===== src/rtl/sram_pingpong_ctrl_if.sv =====
// Producer stream, consumer stream and SRAM bank signals of the ping-pong tile controller.
interface sram_pingpong_ctrl_if #(
  parameter int unsigned DATA_WIDTH = 16,
  parameter int unsigned ADDR_WIDTH = 12
);
  logic                  in_valid;
  logic [DATA_WIDTH-1:0] in_data;
  logic                  in_ready;
  logic                  out_valid;
  logic [DATA_WIDTH-1:0] out_data;
  logic                  out_last;
  logic                  out_ready;
  logic [1:0]            buf_full;
  logic                  sram_wen;
  logic                  sram_rwen;
  logic [ADDR_WIDTH-1:0] sram_rwadr;
  logic [DATA_WIDTH-1:0] sram_wdata;
  logic                  sram_ren;
  logic [ADDR_WIDTH-1:0] sram_radr;
  logic [DATA_WIDTH-1:0] sram_rdata;

  // Controller side
  modport slave (
    input  in_valid, in_data, out_ready, sram_rdata,
    output in_ready, out_valid, out_data, out_last, buf_full,
           sram_wen, sram_rwen, sram_rwadr, sram_wdata, sram_ren, sram_radr
  );

  // Producer / consumer / SRAM side
  modport master (
    output in_valid, in_data, out_ready, sram_rdata,
    input  in_ready, out_valid, out_data, out_last, buf_full,
           sram_wen, sram_rwen, sram_rwadr, sram_wdata, sram_ren, sram_radr
  );
endinterface


===== src/rtl/sram_pingpong_ctrl.sv =====
// Double-buffer tile controller: the writer fills one SRAM half while the
// reader drains the other through a 2-entry FIFO that hides the read latency.
module sram_pingpong_ctrl #(
  parameter int unsigned DATA_WIDTH = 16,
  parameter int unsigned ADDR_WIDTH = 12,
  parameter int unsigned TILE_DEPTH = 2048
) (
  input logic                 clk,
  input logic                 rst,
  sram_pingpong_ctrl_if.slave bus
);
  localparam int unsigned OFS_W = ADDR_WIDTH - 1;
  localparam logic [OFS_W-1:0] LAST_OFS = OFS_W'(TILE_DEPTH - 1);

  typedef enum logic [1:0] {S_IDLE, S_STREAM, S_DRAIN} state_t;

  state_t                r_state;
  state_t                w_state_nxt;
  logic [1:0]            r_buf_full;
  logic                  r_wr_buf;
  logic [OFS_W-1:0]      r_wr_cnt;
  logic                  r_rd_buf;
  logic [OFS_W-1:0]      r_rd_cnt;
  logic                  r_inflight;
  logic                  r_inflight_last;
  logic [DATA_WIDTH-1:0] r_fifo_data [2];
  logic [1:0]            r_fifo_last;
  logic [1:0]            r_fifo_cnt;
  logic                  r_fifo_wptr;
  logic                  r_fifo_rptr;

  logic                  w_in_ready;
  logic                  w_wr_hs;
  logic                  w_wr_last;
  logic                  w_out_valid;
  logic                  w_pop;
  logic [2:0]            w_occ;
  logic                  w_issue;
  logic                  w_release;
  logic [1:0]            w_full_set;
  logic [1:0]            w_full_clr;

  // Write-side handshake and tile-completion detection
  always_comb begin
    w_in_ready = ~r_buf_full[r_wr_buf];
    w_wr_hs    = bus.in_valid & w_in_ready;
    w_wr_last  = w_wr_hs & (r_wr_cnt == LAST_OFS);
    w_full_set = {w_wr_last & r_wr_buf, w_wr_last & ~r_wr_buf};
    w_full_clr = {w_release & r_rd_buf, w_release & ~r_rd_buf};
  end

  // Read-side occupancy: FIFO entries plus the word still inside the SRAM
  always_comb begin
    w_out_valid = (r_fifo_cnt != 2'd0);
    w_pop       = w_out_valid & bus.out_ready;
    w_occ       = 3'(r_fifo_cnt) + 3'(r_inflight) - 3'(w_pop);
  end

  // Reader FSM next state, issue and release decisions
  always_comb begin
    w_state_nxt = r_state;
    w_issue     = 1'b0;
    w_release   = 1'b0;
    case (r_state)
      S_IDLE: begin
        if (r_buf_full[r_rd_buf]) w_state_nxt = S_STREAM;
      end
      S_STREAM: begin
        w_issue = (w_occ < 3'd2);
        if (w_issue && (r_rd_cnt == LAST_OFS)) w_state_nxt = S_DRAIN;
      end
      S_DRAIN: begin
        if (w_pop && r_fifo_last[r_fifo_rptr]) begin
          w_release   = 1'b1;
          w_state_nxt = S_IDLE;
        end
      end
      default: w_state_nxt = S_IDLE;
    endcase
  end

  // Reader FSM state register
  always_ff @(posedge clk) begin
    if (rst) r_state <= S_IDLE;
    else     r_state <= w_state_nxt;
  end

  // Writer half select and offset counter
  always_ff @(posedge clk) begin
    if (rst) begin
      r_wr_buf <= 1'b0;
      r_wr_cnt <= '0;
    end else if (w_wr_hs) begin
      if (w_wr_last) begin
        r_wr_buf <= ~r_wr_buf;
        r_wr_cnt <= '0;
      end else begin
        r_wr_cnt <= r_wr_cnt + OFS_W'(1);
      end
    end
  end

  // Reader half select and offset counter
  always_ff @(posedge clk) begin
    if (rst) begin
      r_rd_buf <= 1'b0;
      r_rd_cnt <= '0;
    end else if (w_release) begin
      r_rd_buf <= ~r_rd_buf;
      r_rd_cnt <= '0;
    end else if (w_issue) begin
      r_rd_cnt <= r_rd_cnt + OFS_W'(1);
    end
  end

  // Per-half full flags; a fill and a release of different halves may coincide
  always_ff @(posedge clk) begin
    if (rst) r_buf_full <= 2'b00;
    else     r_buf_full <= (r_buf_full | w_full_set) & ~w_full_clr;
  end

  // In-flight read tracking and FIFO pointers/count
  always_ff @(posedge clk) begin
    if (rst) begin
      r_inflight      <= 1'b0;
      r_inflight_last <= 1'b0;
      r_fifo_cnt      <= 2'd0;
      r_fifo_wptr     <= 1'b0;
      r_fifo_rptr     <= 1'b0;
    end else begin
      r_inflight      <= w_issue;
      r_inflight_last <= w_issue & (r_rd_cnt == LAST_OFS);
      r_fifo_cnt      <= r_fifo_cnt + 2'(r_inflight) - 2'(w_pop);
      if (r_inflight) r_fifo_wptr <= ~r_fifo_wptr;
      if (w_pop)      r_fifo_rptr <= ~r_fifo_rptr;
    end
  end

  // FIFO storage; contents are qualified by the count, so no reset needed
  always_ff @(posedge clk) begin
    if (r_inflight) begin
      r_fifo_data[r_fifo_wptr] <= bus.sram_rdata;
      r_fifo_last[r_fifo_wptr] <= r_inflight_last;
    end
  end

  assign bus.in_ready   = w_in_ready;
  assign bus.sram_wen   = w_wr_hs;
  assign bus.sram_rwen  = 1'b0;
  assign bus.sram_rwadr = {r_wr_buf, r_wr_cnt};
  assign bus.sram_wdata = bus.in_data;
  assign bus.sram_ren   = w_issue;
  assign bus.sram_radr  = {r_rd_buf, r_rd_cnt};
  assign bus.out_valid  = w_out_valid;
  assign bus.out_data   = r_fifo_data[r_fifo_rptr];
  assign bus.out_last   = w_out_valid & r_fifo_last[r_fifo_rptr];
  assign bus.buf_full   = r_buf_full;
endmodule

===== src/flat_wrapper.sv =====
// flat-port wrapper written by rule: the top's interface ports become plain ports
module sram_pingpong_ctrl_flat 
#(
  parameter int unsigned DATA_WIDTH = 16,
  parameter int unsigned ADDR_WIDTH = 12,
  parameter int unsigned TILE_DEPTH = 2048
)
  (clk, rst, bus_in_valid, bus_in_data, bus_out_ready, bus_sram_rdata, bus_in_ready, bus_out_valid, bus_out_data, bus_out_last, bus_buf_full, bus_sram_wen, bus_sram_rwen, bus_sram_rwadr, bus_sram_wdata, bus_sram_ren, bus_sram_radr);
  sram_pingpong_ctrl_if #(.DATA_WIDTH(DATA_WIDTH), .ADDR_WIDTH(ADDR_WIDTH)) bus_i ();
  input logic clk;
  input logic rst;
  input wire logic [$bits(bus_i.in_valid)-1:0] bus_in_valid;
  input wire logic [$bits(bus_i.in_data)-1:0] bus_in_data;
  input wire logic [$bits(bus_i.out_ready)-1:0] bus_out_ready;
  input wire logic [$bits(bus_i.sram_rdata)-1:0] bus_sram_rdata;
  output wire logic [$bits(bus_i.in_ready)-1:0] bus_in_ready;
  output wire logic [$bits(bus_i.out_valid)-1:0] bus_out_valid;
  output wire logic [$bits(bus_i.out_data)-1:0] bus_out_data;
  output wire logic [$bits(bus_i.out_last)-1:0] bus_out_last;
  output wire logic [$bits(bus_i.buf_full)-1:0] bus_buf_full;
  output wire logic [$bits(bus_i.sram_wen)-1:0] bus_sram_wen;
  output wire logic [$bits(bus_i.sram_rwen)-1:0] bus_sram_rwen;
  output wire logic [$bits(bus_i.sram_rwadr)-1:0] bus_sram_rwadr;
  output wire logic [$bits(bus_i.sram_wdata)-1:0] bus_sram_wdata;
  output wire logic [$bits(bus_i.sram_ren)-1:0] bus_sram_ren;
  output wire logic [$bits(bus_i.sram_radr)-1:0] bus_sram_radr;
  assign bus_i.in_valid = bus_in_valid;
  assign bus_i.in_data = bus_in_data;
  assign bus_i.out_ready = bus_out_ready;
  assign bus_i.sram_rdata = bus_sram_rdata;
  assign bus_in_ready = bus_i.in_ready;
  assign bus_out_valid = bus_i.out_valid;
  assign bus_out_data = bus_i.out_data;
  assign bus_out_last = bus_i.out_last;
  assign bus_buf_full = bus_i.buf_full;
  assign bus_sram_wen = bus_i.sram_wen;
  assign bus_sram_rwen = bus_i.sram_rwen;
  assign bus_sram_rwadr = bus_i.sram_rwadr;
  assign bus_sram_wdata = bus_i.sram_wdata;
  assign bus_sram_ren = bus_i.sram_ren;
  assign bus_sram_radr = bus_i.sram_radr;
  sram_pingpong_ctrl #(.DATA_WIDTH(DATA_WIDTH), .ADDR_WIDTH(ADDR_WIDTH), .TILE_DEPTH(TILE_DEPTH)) u_core (.clk(clk), .rst(rst), .bus(bus_i));
endmodule

===== config.mk =====
export PLATFORM = ihp-sg13g2
export DESIGN_NAME = sram_pingpong_ctrl_flat
export DESIGN_NICKNAME = d
export VERILOG_FILES = /design/src/rtl/sram_pingpong_ctrl_if.sv /design/src/rtl/sram_pingpong_ctrl.sv /design/src/flat_wrapper.sv
export SDC_FILE = /design/constraint.sdc
export NUM_CORES = 1
export LEC_CHECK = 0
export BUFFER_PORTS_ARGS = -buffer_cell sg13g2_buf_4
export CORE_MARGIN = 20
export CORE_UTILIZATION = 55
export CTS_CLUSTER_SIZE = 7
export DETAILED_ROUTE_END_ITERATION = 10
export GPL_TIMING_DRIVEN = 0
export PLACE_DENSITY = 0.84
export SYNTH_ARGS = -nofsm -noshare
export SYNTH_HDL_FRONTEND = slang
export SYNTH_SLANG_ARGS = --single-unit

===== constraint.sdc =====
create_clock -name clk -period 3.15 [get_ports clk]
set_clock_uncertainty 0.05 [all_clocks]
set_input_delay 0.315 -clock clk [delete_from_list [all_inputs] [get_ports clk]]
set_output_delay 0.315 -clock clk [all_outputs]
set_load 0.05 [all_outputs]

==> out/metrics.yaml <==
placement:
  placed_cell_area_um2: 7905
  gp_congestion: 0.5329
  portBuffers: 81
  dp_hpwl_mm: 9.204
synthesis:
  ys_seq_area_frac: 0.5484
  syn_area_um2: 6164
  synthFlopType: "dfrbpq_1"
  synth_cell_type_count: 33
  synth_top_area_frac: 0.5484
  avgSynthCellArea_um2: 19.75
  yosysWarningCount: 1
  yosys.area.top_type: "dfrbpq_1"
  synthCells: 312
  synth_seq_cells: 69
  synthTopCellsByArea: "dfrbpq_1 (55%), mux2_1 (15%), xnor2_1 (3.3%)"
detailed_routing:
  routed_wl_mm: 11.42
  viasPerCell: 5.172
  antenna_left: 0
  wl_per_cell_um: 22.89
  remaining_drc_errors: 0
  drt_pass1_iterations: 4
  drt_iter0_markers: 153
  vias: 2581
global_routing:
  grt_pass1_wl_mm: 18.22
  grt_pass1_vias: 2758
  grt_max_degree: 17
  global_route.overflow_total: 0
  globalRouteTotalUtil: 0.07541
  antenna_found_initial: 0
setup_path:
  crit_required_ns: 2.78
  crit_arrival_ns: 1.43
  r2r_setup_slack_ns: 1.79
  worst_setup_path_start_kind: "flop"
  r2r-end: "u_core.r_rd_cnt[0]$_SDFFE_PP0P_"
  crit_path_end_kind: "output port"
  r2r-start: "u_core.r_state[1]$_SDFFE_PP0P_"
  worstSetupStartpoint: "u_core.r_inflight$_SDFF_PP0_"
  crit_type: "reg2out"
  reg2regPathDepth: 6
  crit_path_max_fanout: 8
  cp-endpoint: "bus_sram_ren"
sta:
  rsz0062_at_grt: "false"
  tns_ns: 0
  setup_viol: 0
  fin_crit_sh: 0.5693
  fin_crit_ns: 1.793
  max_clock_freq_mhz: 557.7
  slew_headroom: 0.8973
  drv_fanout: 1
  hold_viol: 0
  slew_viol_final: 0
  worst_slew_pin_slew_ns: 0.2574
die:
  dieArea_um2: 21280
  num_rows: 27
  die_h_um: 145.9
  fp.dieW_um: 145.9
  ioPinCount: 100
  start_util: 0.5719
  tapCellCount: 0
  design.core.area_um2: 10780
cells_and_area:
  nFillCells: 452
  diodes: 0
  area_growth_pct: 35.59
  multi_input_area_um2: 2415
  seq_area_um2: 3380
  nets: 526
  fin_util: 0.7754
  stdcell_area_um2: 8357
  drive_above_1_share: 0.2285
clock_network:
  cts_buffers: 17
  root_buffer: "buf_4"
  cts_tree: "done"
  post_cts_resized: 0
  cts.hold.buffers_added: 0
  clkSinkCount: 69
  clk_pin_slew_ns: 0.03
  cts_buffer_depth: 2
  post-cts-setup-buffers: 0
  clk_latency_ns: 0.33
  htree_num_levels: 4
power_and_ir_drop:
  total_power_uw: 1914
  p_leak_uw: 0.2131
  ir_drop_uv: 2930
  powerDensity_nw_per_um2: 229.0
hold_path:
  hp-start: "bus_sram_rdata[3]"
  hold_path_class: "in2reg"
run_status:
  violations: "max-fanout violations"
  status: "complete, but fails checks"
job:
  drv_cap: 0
-- metal layers --
layer | GRT usage | wire length, µm | share of wire | vias to the layer above
Metal5 | 0 | 0 | 0 | -
Metal3 | 0.1136 | 4675 | 0.41 | 47
Metal2 | 0.1987 | 6538 | 0.57 | 1116
Metal4 | 0 | 210 | 0.018 | 0
Metal1 | - | - | - | 1418
-- where the power goes --
group          switching (µW)  total, µW  internal, µW
Clock                     240        632           392
Combinational            50.8       85.7          34.9
Sequential               4.92       1200          1190
-- critical path, cell delays in order, from the launching register on --
cell,delay [ns]
dfrbpq_1,0.18
buf_8,0.08
o21ai_1,0.12
a21oi_2,0.13
buf_4,0.10
buf_1,0.13
nand2b_2,0.16
inv_1,0.06
buf_4,0.13
-- Yosys cell counts, types with 2 or more instances --
library cell  number
o21ai_1           15
xnor2_1           14
nand4_1            9
a21oi_1           17
or3_1              9
inv_1             10
nor4_1             6
buf_4              2
dfrbpq_1          69
and2_1             4
nand3_1            5
and4_1             2
nor2_1            25
nand3b_1           2
or4_1              3
nor3_1             7
buf_2              8
mux2_1            52
buf_1             24
nor2b_1            6
xor2_1             2
nand2_1            7
nand2b_1           4
-- state kept, by name, indices dropped and copies added, names as in the netlist, named ones only --
signal,count
u_core.bus.buf_full,2
u_core.r_fifo_cnt,2
u_core.r_fifo_data,32
u_core.r_fifo_last,2
u_core.r_fifo_rptr,1
u_core.r_fifo_wptr,1
u_core.r_inflight,1
u_core.r_inflight_last,1
u_core.r_rd_buf,1
u_core.r_rd_cnt,11
u_core.r_state,2
u_core.r_wr_buf,1
u_core.r_wr_cnt,11
-- cells in the final DEF, fill, tap and decap left out, drive strengths merged --
cell    netlist  routed
nand2b        5       5
and3          1       1
o21ai        15      15
a21oi        18      18
dfrbpq       69      69
nor2b         7       7
nor3          7       7
nand3         5       5
xor2          2       2
tiehi         1      69
buf          35     143
nand3b        2       2
and4          2       2
inv          10      21
and2          4       4
or2           1       1
nand4         9       9
mux2         53      53
or3           9       9
nand2         7       7
nor4          7       7
xnor2        14      14
tielo         1       1
nor2         25      25
or4           3       3
-- worst min path at each step --
| stage | end | slack (ns) | depth (start not counted) |
|---|---|---|---|
| finish | u_core.r_fifo_data[1][3]$_DFFE_PP_ | 0.13 | 2 |
| global route | u_core.r_fifo_data[0][7]$_DFFE_PP_ | 0.11 | 2 |
| CTS | u_core.r_fifo_data[1][3]$_DFFE_PP_ | 0.12 | 2 |
| detailed placement | u_core.r_fifo_data[1][11]$_DFFE_PP_ | 0.26 | 1 |
| global placement | u_core.r_fifo_last[0]$_DFFE_PP_ | 0.25 | 1 |
| floorplan | u_core.r_fifo_data[0][0]$_DFFE_PP_ | 0.25 | 1 |
-- kinds of logic after synthesis --
group	Yosys count	share of synthesized area
XOR/XNOR	16	0.03768
multiplexers	53	0.1563
AND/OR/NAND/NOR	94	0.1484
buffers and inverters	45	0.05740
flip-flops	69	0.5484
AO/OA/AOI/OAI	33	0.04946
other	2	0.002355
-- through the flow --
step | setup WS (ns) | hold WS, ns | std cells
after floorplan | 1.803 | 0.2486 | 380
after global placement | 1.769 | 0.2541 | 461
after detailed placement | 1.665 | 0.2596 | 471
after CTS | 1.303 | 0.1220 | 499
after global routing | 1.202 | 0.1119 | 499
final | 1.357 | 0.1308 | 499
-- area by class of cell --
class / count / share of cell area
Sequential cell: 69 / 0.4045
Clock buffer: 17 / 0.04690
Clock inverter: 11 / 0.007165
Tie cell: 70 / 0.06079
Timing Repair Buffer: 91 / 0.1494
Inverter: 10 / 0.006513
Multi-Input combinational cell: 196 / 0.2890
Buffer: 35 / 0.03582
Power figures use the tool's default switching activity.
